<file path="config.mk">
export PLATFORM = asap7
export DESIGN_NAME = time_set_ctrl
export DESIGN_NICKNAME = d
export VERILOG_FILES = /design/src/rtl/time_set_ctrl.sv
export SDC_FILE = /design/constraint.sdc
export NUM_CORES = 1
export LEC_CHECK = 0
export BUFFER_PORTS_ARGS = -buffer_cell BUFx2_ASAP7_75t_R
export CORE_MARGIN = 1
export CORE_UTILIZATION = 39
export CORNER = WC
export DETAILED_ROUTE_END_ITERATION = 8
export PLACE_DENSITY_LB_ADDON = 0.3
export SLEW_MARGIN = 25
export SYNTH_ARGS = -nofsm -noshare
export SYNTH_HDL_FRONTEND = slang
export SYNTH_SLANG_ARGS = --single-unit
</file>
<file path="constraint.sdc">
# times in ps, capacitances in fF
create_clock -name CLK -period 610 [get_ports CLK]
set_input_delay 91.5 -clock CLK [delete_from_list [all_inputs] [get_ports CLK]]
set_output_delay 91.5 -clock CLK [all_outputs]
set_load 1 [all_outputs]
</file>
<file path="src/rtl/time_set_ctrl.sv">
// time_set_ctrl: button-driven HH:MM time-set sequencer for the real-time clock
//
// Ports:
//   CLK, RST                  clock, asynchronous active-high reset
//   BTN_MODE, BTN_INC         raw push-buttons (high = pressed)
//   TICK                      2 Hz one-cycle enable (blink, timeout, repeat rate)
//   CUR_HRM..CUR_MINL         live BCD time from the clock counter
//   LOAD                      one-cycle strobe loading LD_* into the clock counter
//   LD_HRM..LD_MINL           BCD edit registers
//   BLINK_HR, BLINK_MIN       blank the field under edit this cycle
//   MODE                      FSM state: RUN=00 SET_HR=01 SET_MIN=10 COMMIT=11
//
// Optional build macro TSET_AUTOREPEAT_EN: holding INC in an edit state
// auto-increments on every TICK once it has been held for REP_TICKS TICKs.
module time_set_ctrl #(
    parameter int DEB_CYCLES    = 16,
    parameter int TIMEOUT_TICKS = 20
`ifdef TSET_AUTOREPEAT_EN
    , parameter int REP_TICKS   = 2
`endif
) (
    input  logic       CLK,
    input  logic       RST,
    input  logic       BTN_MODE,
    input  logic       BTN_INC,
    input  logic       TICK,
    input  logic [3:0] CUR_HRM,
    input  logic [3:0] CUR_HRL,
    input  logic [3:0] CUR_MINM,
    input  logic [3:0] CUR_MINL,
    output logic       LOAD,
    output logic [3:0] LD_HRM,
    output logic [3:0] LD_HRL,
    output logic [3:0] LD_MINM,
    output logic [3:0] LD_MINL,
    output logic       BLINK_HR,
    output logic       BLINK_MIN,
    output logic [1:0] MODE
);
    typedef enum logic [1:0] {RUN = 2'b00, SET_HR = 2'b01, SET_MIN = 2'b10, COMMIT = 2'b11} state_t;

    localparam int DW = $clog2(DEB_CYCLES + 1);
    localparam int TW = $clog2(TIMEOUT_TICKS + 1);

    logic [1:0] btn;
    logic [1:0] rise;
    assign btn = {BTN_INC, BTN_MODE};

    // Per button: 2-flop synchronizer, then the level only follows the synced
    // input after it has disagreed for DEB_CYCLES consecutive cycles.
    // The press event fires in the same cycle the level rises.
    for (genvar b = 0; b < 2; b++) begin : g_deb
        logic          s1_q, s2_q, lvl_q;
        logic [DW-1:0] cnt_q;
        logic          flip;
        assign flip    = (s2_q != lvl_q) && (cnt_q == DW'(DEB_CYCLES - 1));
        assign rise[b] = flip & s2_q;
        always_ff @(posedge CLK or posedge RST) begin
            if (RST) begin
                s1_q  <= 1'b0;
                s2_q  <= 1'b0;
                lvl_q <= 1'b0;
                cnt_q <= '0;
            end else begin
                s1_q <= btn[b];
                s2_q <= s1_q;
                if (s2_q == lvl_q) begin
                    cnt_q <= '0;
                end else if (flip) begin
                    cnt_q <= '0;
                    lvl_q <= s2_q;
                end else begin
                    cnt_q <= cnt_q + 1'b1;
                end
            end
        end
    end

    state_t        state_q;
    logic          load_q, phase_q;
    logic [TW-1:0] tmo_q;
    logic [3:0]    hrm_q, hrl_q, minm_q, minl_q;

    logic edit, expire, mode_ev, inc_ev;
    assign edit    = (state_q == SET_HR) || (state_q == SET_MIN);
    assign expire  = edit && TICK && (tmo_q == TW'(TIMEOUT_TICKS - 1));
    assign mode_ev = rise[0];

`ifdef TSET_AUTOREPEAT_EN
    localparam int HW = $clog2(REP_TICKS + 2);
    logic [HW-1:0] hold_q;
    logic          held, rep;
    assign held   = edit && g_deb[1].lvl_q;
    assign rep    = held && TICK && (hold_q == HW'(REP_TICKS));
    assign inc_ev = rise[1] | rep;
    always_ff @(posedge CLK or posedge RST) begin
        if (RST)
            hold_q <= '0;
        else if (!held)
            hold_q <= '0;
        else if (TICK && hold_q != HW'(REP_TICKS))
            hold_q <= hold_q + 1'b1;
    end
`else
    assign inc_ev = rise[1];
`endif

    // Copy sanitising: an out-of-range field is replaced by 00.
    logic hr_ok, min_ok;
    assign hr_ok  = (CUR_HRM < 4'd2 && CUR_HRL <= 4'd9) || (CUR_HRM == 4'd2 && CUR_HRL <= 4'd3);
    assign min_ok = (CUR_MINM <= 4'd5) && (CUR_MINL <= 4'd9);

    // BCD increments: hours 00..23, minutes 00..59, no carry between fields.
    logic       hr_top;
    logic [3:0] hrm_inc, hrl_inc, minm_inc, minl_inc;
    assign hr_top   = (hrm_q == 4'd2) && (hrl_q == 4'd3);
    assign hrl_inc  = (hr_top || hrl_q == 4'd9) ? 4'd0 : hrl_q + 4'd1;
    assign hrm_inc  = hr_top ? 4'd0 : (hrl_q == 4'd9 ? hrm_q + 4'd1 : hrm_q);
    assign minl_inc = (minl_q == 4'd9) ? 4'd0 : minl_q + 4'd1;
    assign minm_inc = (minl_q != 4'd9) ? minm_q : (minm_q == 4'd5 ? 4'd0 : minm_q + 4'd1);

    always_ff @(posedge CLK or posedge RST) begin
        if (RST) begin
            state_q <= RUN;
            load_q  <= 1'b0;
            phase_q <= 1'b0;
            tmo_q   <= '0;
            hrm_q   <= 4'd0;
            hrl_q   <= 4'd0;
            minm_q  <= 4'd0;
            minl_q  <= 4'd0;
        end else begin
            load_q <= 1'b0;
            case (state_q)
                RUN: begin
                    if (mode_ev) begin
                        state_q <= SET_HR;
                        tmo_q   <= '0;
                        phase_q <= 1'b0;
                        hrm_q   <= hr_ok ? CUR_HRM : 4'd0;
                        hrl_q   <= hr_ok ? CUR_HRL : 4'd0;
                        minm_q  <= min_ok ? CUR_MINM : 4'd0;
                        minl_q  <= min_ok ? CUR_MINL : 4'd0;
                    end
                end
                SET_HR, SET_MIN: begin
                    // Expiry beats any press; MODE beats INC.
                    if (expire) begin
                        state_q <= RUN;
                        tmo_q   <= '0;
                        phase_q <= 1'b0;
                    end else if (mode_ev) begin
                        state_q <= (state_q == SET_HR) ? SET_MIN : COMMIT;
                        load_q  <= (state_q == SET_MIN);
                        tmo_q   <= '0;
                        phase_q <= 1'b0;
                    end else if (inc_ev) begin
                        tmo_q   <= '0;
                        phase_q <= 1'b0;
                        if (state_q == SET_HR) begin
                            hrm_q <= hrm_inc;
                            hrl_q <= hrl_inc;
                        end else begin
                            minm_q <= minm_inc;
                            minl_q <= minl_inc;
                        end
                    end else if (TICK) begin
                        tmo_q   <= tmo_q + 1'b1;
                        phase_q <= ~phase_q;
                    end
                end
                default: begin
                    state_q <= RUN;
                    tmo_q   <= '0;
                    phase_q <= 1'b0;
                end
            endcase
        end
    end

    assign LOAD      = load_q;
    assign MODE      = state_q;
    assign LD_HRM    = hrm_q;
    assign LD_HRL    = hrl_q;
    assign LD_MINM   = minm_q;
    assign LD_MINL   = minl_q;
    assign BLINK_HR  = (state_q == SET_HR) & phase_q;
    assign BLINK_MIN = (state_q == SET_MIN) & phase_q;
endmodule

</file>
==> impl_metrics.py, run 1 <==
metrics = {
    "outcome": {
        "status": "finished, final reports clean",
    },
    "routing": {
        "wl_um": 687,
        "drtPass1Iterations": 4,
        "via_per_inst": 6.57,
        "wl_m2_um": 268,
        "detail-route-antenna-nets": 0,
        "vias": 2768,
        "drcViolationCount": 0,
        "wl_per_cell_um": 1.63,
        "first_iter_violations": 68,
        "wl_m3_um": 340,
        "m4RoutedLength_um": 52,
    },
    "place": {
        "place.gp.congestion": 0.526,
        "dp_slack_ps": 68.4,
        "placed_cell_area_sq_um": 42.9,
        "port_buffers": 41,
        "hpwlAfterDp_um": 528,
    },
    "sta": {
        "rsz0062_at_grt": "no",
        "fin_skew_ps": 8.01,
        "fmax_mhz": 1820,
        "tightest_slew_ps": 151,
        "drv_slew": 0,
        "fin_ws_ps": 60.0,
        "finalSetupTns_ps": 0,
        "fin_crit_sh_pct": 90.2,
        "setup_violations": 0,
        "slew_headroom_pct": 52.8,
        "period_needed_ps": 550,
        "hold_viol": 0,
    },
    "layout": {
        "multiInputGateArea_sq_um": 18.4,
        "finalInstanceArea_sq_um": 43.6,
        "fillers": 499,
        "synthToLayoutAreaGrowth_pct": 18.5,
        "diodes": 0,
        "layout-drive-gt1-share_pct": 32.8,
        "register_area_sq_um": 15.5,
        "nets": 372,
        "final_util_pct": 47.8,
    },
    "hold_path": {
        "min_from": "BTN_INC",
        "hold_path.class": "primary input to flop",
        "whs_path_depth": 2,
        "min_to": "g_deb[1].s1_q",
    },
    "logic_synthesis": {
        "synth_area_sq_um": 36.8,
        "synth_area_leaders": "DFFASRHQNx1, OA21x2, INVx1",
        "syn_inst": 267,
        "ys_types": 36,
        "yosys_warnings": 1,
        "syn_area_per_cell_sq_um": 0.138,
        "synth_seq_cells": 41,
        "synth.top_cell.area_share_pct": 42.2,
        "ys_seq_area_share_pct": 42.2,
        "yosysTopAreaCell": "DFFASRHQNx1",
    },
    "worst_setup_path": {
        "rr_startpoint": "g_deb[0].cnt_q[2]",
        "rr_worst_depth": 6,
        "crit_path_top_delay_cell": "DFFASRHQNx1",
        "crit_top_cell": "AO221x1",
        "crit-reg2reg-capture": "LD_HRL[0]",
        "arrival_ps": 604,
        "reg2reg_slack_ps": 60,
        "endpoint_kind": "flop",
        "cp.required_ps": 664,
        "cp_max_fo": 9,
        "crit_chain": "OR4x2 -> OR4x1 -> NAND2x2 -> AO221x1 -> AO221x1 -> OA21x2",
        "slowest_delay_ps": 125,
        "critPathLaunchType": "flop",
        "path_class": "flop to flop",
    },
    "cts": {
        "path_clk_slew_ps": 57,
        "cts_root_buffer": "BUFx2",
        "cts_resized": 0,
        "clock_latency_ps": 81,
        "cts_buffer_depth": 2,
        "cts-buffers-inserted": 5,
        "cts_setup_buffers": 0,
        "tritoncts": "done",
        "cts.sink_count": 41,
        "htree_levels": 2,
    },
    "global_route": {
        "grt.total_usage_pct": 6.27,
        "grt_pass1_vias": 2548,
        "grt_max_degree": 23,
        "grt_overflow": 0,
        "grt_pass1_wl_um": 1130,
    },
    "die": {
        "ios": 42,
        "die_h_um": 11.7,
        "rows": 35,
        "start_util_pct": 40.3,
        "die_w_um": 11.7,
        "core_sq_um": 91.3,
        "die_area_sq_um": 137,
    },
    "power_and_ir_drop": {
        "power_leakage_nw": 492,
        "power_per_cell_area_mw_per_mm2": 2040,
        "p_total_mw": 0.0891,
        "vdd_drop_max_uv": 802,
    },
    "flow_run": {
        "drv_cap": 0,
    },
}
==> synth_stat cells (all sizes together) <==
cell type   n
OR5         3
OR3        14
XOR2        5
AO221       2
OR2         7
OA22        1
BUF        11
OA211       4
NOR3        1
NAND2      11
OAI21       9
TIEHI       1
DFFASRHQN  41
AOI21       4
AO21       18
INV        38
AO211       1
AND4        6
AO22        5
NOR2       14
AND5        6
OA21       17
AND2       14
XNOR2       2
OR4         8
AOI211      4
AO32        7
AND3       13
==> power by group <==
part	internal (mW)	switching (mW)	total, mW
sequential	0.0420	0.00192	0.0440
clock	0.0126	0.0197	0.0323
combinational	0.00572	0.00672	0.0128
total	0.0603	0.0284	0.0891
==> timing repair <==
action	in CTS	in global routing
endpoints found under the setup margin	0	0
hold buffers	2	0
hold endpoints to repair	2	0
==> logic make-up (layout without fill, tap and decap cells) <==
logic type      after synthesis  count (layout)  share of synthesized area [%]
simple gates                 97              97                           24.8
compound gates               72              72                           22.3
buf+inv                      49              93                           7.60
flops                        41              41                           42.2
xor+xnor                      7               7                           3.05
other cells                   1              41                          0.119
==> worst max path at each step <==
stage / startpoint / end / slack, ps / cells past startpoint
2_1_floorplan: g_deb[0].cnt_q[1] / LD_MINL[0] / 111 / 8
3_3_place_gp: g_deb[0].cnt_q[2] / LD_HRL[0] / 78 / 6
3_5_place_dp: g_deb[0].cnt_q[2] / LD_HRL[0] / 68 / 6
4_1_cts: g_deb[0].cnt_q[2] / LD_HRL[0] / 56 / 6
5_1_grt: g_deb[0].cnt_q[2] / LD_HRL[0] / 41 / 6
6_report: g_deb[0].cnt_q[2] / LD_HRL[0] / 60 / 6
==> cell type report <==
class | count | share of cell area, %
repair buffers | 48 | 8.02
flip-flops and latches | 41 | 35.6
tie cells | 41 | 4.11
clock inverters | 1 | 0.167
well taps | 70 | 4.68
multi-input cells | 176 | 42.2
inverters | 38 | 3.88
clock buffers | 6 | 1.30
==> registers in the layout (all words and copies together) (netlist names) <==
name / cells
LD_HRL: 4
LD_MINL: 4
g_deb.cnt_q: 10
LOAD: 1
MODE: 2
LD_MINM: 4
g_deb.s1_q: 2
tmo_q: 5
LD_HRM: 4
g_deb.s2_q: 2
phase_q: 1
g_deb.lvl_q: 2
==> stage by stage <==
stage	cells	hold slack [ps]
2_1_floorplan	307	67.2
3_5_place_dp	412	68.0
3_3_place_gp	412	67.8
4_1_cts	421	21.7
6_report	421	26.3
5_1_grt	421	17.8
==> metal layers <==
| layer | GRT usage, % | share of wire, % | vias to the layer above |
|---|---|---|---|
| M6 | 0 | 0 | 0 |
| M1 | - | - | 1064 |
| M5 | 2.16 | 3.6 | 0 |
| M4 | 1.88 | 7.6 | 32 |
| M2 | 13.9 | 39 | 1540 |
| M7 | 0 | 0 | - |
| M3 | 12.7 | 49 | 132 |
==> cell usage in the layout (no fill, tap or decap), drive strengths merged, types with 11 or more instances in the layout <==
cell type  instances
BUF               54
DFFASRHQN         41
TIEHI             41
INV               39
AO21              18
OA21              17
NOR2              14
OR3               14
AND2              14
AND3              13
NAND2             11
==> critical path, delay by kind of cell, from the launching register on <==
| kind | cells | cell delay (ps) |
|---|---|---|
| simple gates | 3 | 231 |
| compound gates | 3 | 165 |
| flops | 1 | 125 |
Note: power is estimated with default switching activity, not from simulation.
==> inputs of run 2 (changes only) <==
==> constraint.sdc (replaced) <==
# times in ps, capacitances in fF
create_clock -name CLK -period 610 [get_ports CLK]
set_input_delay 0 -clock CLK [delete_from_list [all_inputs] [get_ports CLK]]
set_output_delay 0 -clock CLK [all_outputs]
set_load 1 [all_outputs]
==> impl_metrics.py, run 2 (synthesized netlist as in run 1, its figures left out) <==
metrics = {
    "die": {
        "core_sq_um": 91.3,
        "die_h_um": 11.7,
        "ios": 42,
        "die_area_sq_um": 137,
        "start_util_pct": 40.3,
        "rows": 35,
        "die_w_um": 11.7,
    },
    "sta": {
        "fin_skew_ps": 8.90,
        "fin_ws_ps": 59.2,
        "period_needed_ps": 551,
        "tightest_slew_ps": 139,
        "drv_slew": 0,
        "fmax_mhz": 1820,
        "finalSetupTns_ps": 0,
        "fin_crit_sh_pct": 90.3,
        "hold_viol": 0,
        "rsz0062_at_grt": "no",
        "setup_violations": 0,
        "slew_headroom_pct": 56.4,
    },
    "worst_setup_path": {
        "crit-reg2reg-capture": "LD_HRL[0]",
        "arrival_ps": 605,
        "path_depth": 6,
        "crit_path_top_delay_cell": "DFFASRHQNx1",
        "rr_startpoint": "g_deb[0].cnt_q[2]",
        "critPathBufInv": 0,
        "slowest_delay_ps": 127,
        "path_class": "flop to flop",
        "endpoint_kind": "flop",
        "cp.required_ps": 664,
        "crit_chain": "OR4x2 -> OR4x1 -> NAND2x2 -> AO221x1 -> AO221x1 -> OA21x2",
        "reg2reg_slack_ps": 59,
        "crit_family": "simple AND/OR/NAND/NOR gates",
        "rr_worst_depth": 6,
        "critPathLaunchType": "flop",
        "cp_max_fo": 9,
        "crit_top_cell": "AO221x1",
    },
    "cts": {
        "cts_buffer_depth": 2,
        "cts-buffers-inserted": 5,
        "clock_latency_ps": 81,
        "path_clk_slew_ps": 55,
        "cts_root_buffer": "BUFx2",
        "cts_resized": 0,
        "tritoncts": "done",
        "htree_levels": 2,
        "cts.sink_count": 41,
    },
    "power_and_ir_drop": {
        "p_int_mw": 0.0623,
        "pwr-share-comb_pct": 16.7,
        "power.share.clock_pct": 35.4,
        "power_per_cell_area_mw_per_mm2": 2000,
        "seqPwrFrac_pct": 47.9,
        "vdd_drop_max_uv": 1080,
        "power_leakage_nw": 521,
        "switching_share_pct": 31.6,
        "p_sw_mw": 0.0291,
    },
    "global_route": {
        "grt_overflow": 0,
        "grt_max_degree": 22,
        "grt.total_usage_pct": 6.45,
        "grt_pass1_vias": 2746,
        "grt_pass1_wl_um": 1170,
    },
    "outcome": {
        "status": "finished, final reports clean",
    },
    "layout": {
        "fillers": 501,
        "diodes": 0,
        "mostFrequentLayoutCell": "BUFx2",
        "top_regs": "g_deb.cnt_q x10, tmo_q x5",
        "synthToLayoutAreaGrowth_pct": 24.8,
        "nets": 403,
        "register_area_sq_um": 15.5,
        "regMostFlops": "g_deb.cnt_q",
        "final_cell_mix": "BUFx2, DFFASRHQNx1, TIEHIx1",
        "largest_reg_flops": 10,
        "multiInputGateArea_sq_um": 18.4,
        "layout-drive-gt1-share_pct": 38.4,
    },
    "routing": {
        "drcViolationCount": 0,
        "wl_m3_um": 346,
        "via_per_inst": 6.28,
        "drtPass1Iterations": 4,
        "first_iter_violations": 80,
        "wl_m2_um": 277,
        "vias": 2843,
        "m4RoutedLength_um": 44,
        "wl_um": 699,
        "detail-route-antenna-nets": 0,
        "wl_per_cell_um": 1.54,
    },
    "place": {
        "port_buffers": 41,
        "place.gp.congestion": 0.525,
        "hpwlAfterDp_um": 527,
        "dp_slack_ps": 69.9,
    },
    "hold_path": {
        "min_to": "LD_HRL[3]",
        "hold_path.class": "primary input to flop",
        "whs_path_depth": 4,
        "min_from": "CUR_HRL[3]",
    },
    "flow_run": {
        "drv_cap": 0,
    },
}
run 2: worst reg2reg max path: cells and delay by family (launching register included):
kind | cells | stage delay [ps]
simple gates | 3 | 235
compound gates | 3 | 164
flops | 1 | 127
run 2: power groups by stage:
stage	registers, mW	clock network (mW)	logic [mW]
after floorplan	0.0454	0	0.00912
after global placement	0.0453	0	0.0126
after detailed placement	0.0454	0	0.0127
after CTS	0.0440	0.0332	0.0150
after global routing	0.0442	0.0352	0.0164
final	0.0440	0.0325	0.0153
run 2: final cells by class:
| type | instances | share of cell area (%) |
|---|---|---|
| clock buffer | 7 | 1.33 |
| clock inverter | 1 | 0.159 |
| inverter | 38 | 3.68 |
| multi-input combinational | 176 | 40.1 |
| sequential | 41 | 33.8 |
| tap | 70 | 4.44 |
| tie | 41 | 3.90 |
| timing repair buffer | 79 | 12.5 |
run 2: layer usage:
| layer | up-vias | share of wire (%) | global-route usage (%) |
|---|---|---|---|
| M1 | 1127 | - | - |
| M2 | 1568 | 40 | 14.1 |
| M3 | 113 | 49 | 13.3 |
| M4 | 35 | 6.3 | 2.06 |
| M5 | 0 | 4.3 | 2.01 |
| M6 | 0 | 0 | 0 |
| M7 | - | 0 | 0 |
run 2: worst max path at each step:
stage / to / slack, ps / startpoint
after floorplan: LD_MINL[0] / 111 / g_deb[0].cnt_q[1]
after global placement: LD_HRL[0] / 78 / g_deb[0].cnt_q[2]
after detailed placement: LD_HRL[0] / 70 / g_deb[0].cnt_q[2]
after CTS: LD_HRL[0] / 59 / g_deb[0].cnt_q[2]
after global routing: LD_HRL[0] / 41 / g_deb[0].cnt_q[2]
final: LD_HRL[0] / 59 / g_deb[0].cnt_q[2]
run 2: timing repair:
| action | 4_1_cts | 5_1_grt |
|---|---|---|
| setup buffers | 0 | 0 |
| setup endpoints to repair | 0 | 0 |
| hold endpoints to repair | 37 | 4 |
| hold buffers | 29 | 4 |
run 2: metrics by stage:
stage	std cells	area [sq um]	util, %	hold WS (ps)	total power, mW
final	453	45.9	50.3	5.05	0.0919
after global routing	453	45.9	50.3	0.717	0.0958
after CTS	449	45.7	50.0	0.925	0.0922
after detailed placement	412	42.9	46.9	6.93	0.0580
after global placement	412	42.9	46.9	6.81	0.0579
after floorplan	307	38.6	-	-18.9	0.0545
==> inputs of run 3 (changes only) <==
==> constraint.sdc (replaced) <==
# times in ps, capacitances in fF
create_clock -name CLK -period 610 [get_ports CLK]
set_input_delay 30.5 -clock CLK [delete_from_list [all_inputs] [get_ports CLK]]
set_output_delay 30.5 -clock CLK [all_outputs]
set_load 1 [all_outputs]
==> impl_metrics.py, run 3 (synthesized netlist as in run 1, its figures left out) <==
metrics = {
    "power_and_ir_drop": {
        "p_sw_mw": 0.0286,
        "switching_share_pct": 31.7,
        "pwr-share-comb_pct": 15.2,
        "power.share.clock_pct": 36.0,
        "vdd_drop_max_uv": 1080,
        "power_per_cell_area_mw_per_mm2": 2030,
        "p_int_mw": 0.0611,
        "power_leakage_nw": 502,
        "seqPwrFrac_pct": 48.8,
    },
    "layout": {
        "final_cell_mix": "BUFx2, DFFASRHQNx1, TIEHIx1",
        "multiInputGateArea_sq_um": 18.4,
        "regMostFlops": "g_deb.cnt_q",
        "register_area_sq_um": 15.5,
        "mostFrequentLayoutCell": "BUFx2",
        "synthToLayoutAreaGrowth_pct": 20.8,
        "diodes": 0,
        "largest_reg_flops": 10,
        "layout-drive-gt1-share_pct": 35.0,
        "nets": 383,
        "fillers": 497,
        "top_regs": "g_deb.cnt_q x10, tmo_q x5",
    },
    "worst_setup_path": {
        "rr_worst_depth": 6,
        "critPathBufInv": 0,
        "cp.required_ps": 665,
        "crit_family": "simple AND/OR/NAND/NOR gates",
        "reg2reg_slack_ps": 62,
        "critPathLaunchType": "flop",
        "arrival_ps": 603,
        "crit_chain": "OR4x2 -> OR4x1 -> NAND2x2 -> AO221x1 -> AO221x1 -> OA21x2",
        "crit-reg2reg-capture": "LD_HRL[0]",
        "crit_path_top_delay_cell": "DFFASRHQNx1",
        "endpoint_kind": "flop",
        "cp_max_fo": 9,
        "path_class": "flop to flop",
        "crit_top_cell": "AO221x1",
        "rr_startpoint": "g_deb[0].cnt_q[2]",
        "slowest_delay_ps": 126,
    },
    "hold_path": {
        "whs_path_depth": 3,
        "min_from": "CUR_MINM[1]",
        "min_to": "LD_MINM[1]",
        "hold_path.class": "primary input to flop",
    },
    "routing": {
        "drcViolationCount": 0,
        "drtPass1Iterations": 4,
        "first_iter_violations": 89,
        "via_per_inst": 6.36,
        "wl_um": 685,
        "detail-route-antenna-nets": 0,
        "vias": 2756,
        "wl_per_cell_um": 1.58,
    },
    "die": {
        "die_w_um": 11.7,
        "die_area_sq_um": 137,
        "ios": 42,
        "start_util_pct": 40.3,
        "die_h_um": 11.7,
        "core_sq_um": 91.3,
        "rows": 35,
    },
    "sta": {
        "hold_viol": 0,
        "setup_violations": 0,
        "fin_crit_sh_pct": 89.9,
        "slew_headroom_pct": 55.7,
        "finalSetupTns_ps": 0,
        "fmax_mhz": 1820,
        "period_needed_ps": 548,
        "rsz0062_at_grt": "no",
        "drv_slew": 0,
        "fin_ws_ps": 61.9,
        "fin_skew_ps": 9.44,
        "tightest_slew_ps": 142,
    },
    "place": {
        "hpwlAfterDp_um": 527,
        "dp_slack_ps": 69.9,
        "port_buffers": 41,
        "place.gp.congestion": 0.525,
    },
    "flow_run": {
        "drv_cap": 0,
    },
    "cts": {
        "path_clk_slew_ps": 58,
        "cts.sink_count": 41,
        "htree_levels": 2,
        "cts_setup_buffers": 0,
        "cts-buffers-inserted": 5,
        "clock_latency_ps": 81,
        "cts_buffer_depth": 2,
        "cts_resized": 0,
        "cts_root_buffer": "BUFx2",
        "tritoncts": "done",
    },
    "global_route": {
        "grt_max_degree": 23,
        "grt_pass1_wl_um": 1140,
        "grt_overflow": 0,
        "grt.total_usage_pct": 6.29,
        "grt_pass1_vias": 2636,
    },
    "outcome": {
        "status": "finished, final reports clean",
    },
}
## run 3: cell count changes in the layout (fill, tap and decap cells not counted)
cell,change
BUFx2,-20
## run 3: worst max-delay path by stage
stage | from | end | depth (start not counted)
after floorplan | g_deb[0].cnt_q[1] | LD_MINL[0] | 8
after global placement | g_deb[0].cnt_q[2] | LD_HRL[0] | 6
after detailed placement | g_deb[0].cnt_q[2] | LD_HRL[0] | 6
after CTS | g_deb[0].cnt_q[2] | LD_HRL[0] | 6
after global routing | g_deb[0].cnt_q[2] | LD_HRL[0] | 6
final | g_deb[0].cnt_q[2] | LD_HRL[0] | 6
## run 3: final cells by class
type	count	area share (%)
multi-input cells	176	41.4
clock buffers	7	1.38
inverters	38	3.80
clock inverters	1	0.164
tie cells	41	4.03
repair buffers	59	9.67
well taps	70	4.59
flip-flops and latches	41	34.9
## run 3: worst register-to-register path, stage by stage (launching register included)
cell         delay (ps)
DFFASRHQNx1         126
OR4x2                93
OR4x1               103
NAND2x2              38
AO221x1              81
AO221x1              51
OA21x2               33
## run 3: per-layer routing
layer  routed length, um  global-route usage, %  part of all wire, %  up-vias
M6                     0                      0                    0        0
M3                   339                   12.6                   49      104
M2                   276                   14.1                   40     1532
M7                     0                      0                    0        -
M4                    43                   1.97                  6.3       33
M1                     -                      -                    -     1087
M5                    25                   2.04                  3.6        0
## run 3: power by group through the flow
stage / logic, mW / registers, mW / clock network, mW
3_3_place_gp: 0.0126 / 0.0453 / 0
2_1_floorplan: 0.00912 / 0.0454 / 0
5_1_grt: 0.0147 / 0.0442 / 0.0351
6_report: 0.0137 / 0.0440 / 0.0325
4_1_cts: 0.0137 / 0.0440 / 0.0332
3_5_place_dp: 0.0127 / 0.0454 / 0
## run 3: what timing repair did
| item | 4_1_cts | 5_1_grt |
|---|---|---|
| setup endpoints to repair | 0 | 0 |
| hold endpoints to repair | 27 | 1 |
| hold buffers | 12 | 1 |
## run 3: metrics by stage
stage / area [sq um] / util [%] / total power [mW] / hold WS [ps] / cells
6_report: 44.5 / 48.7 / 0.0902 / 8.16 / 433
5_1_grt: 44.5 / 48.7 / 0.0940 / 1.67 / 433
4_1_cts: 44.4 / 48.6 / 0.0909 / 3.06 / 432
3_5_place_dp: 42.9 / 46.9 / 0.0580 / 37.4 / 412
3_3_place_gp: 42.9 / 46.9 / 0.0579 / 37.3 / 412
2_1_floorplan: 38.6 / - / 0.0545 / 11.6 / 307
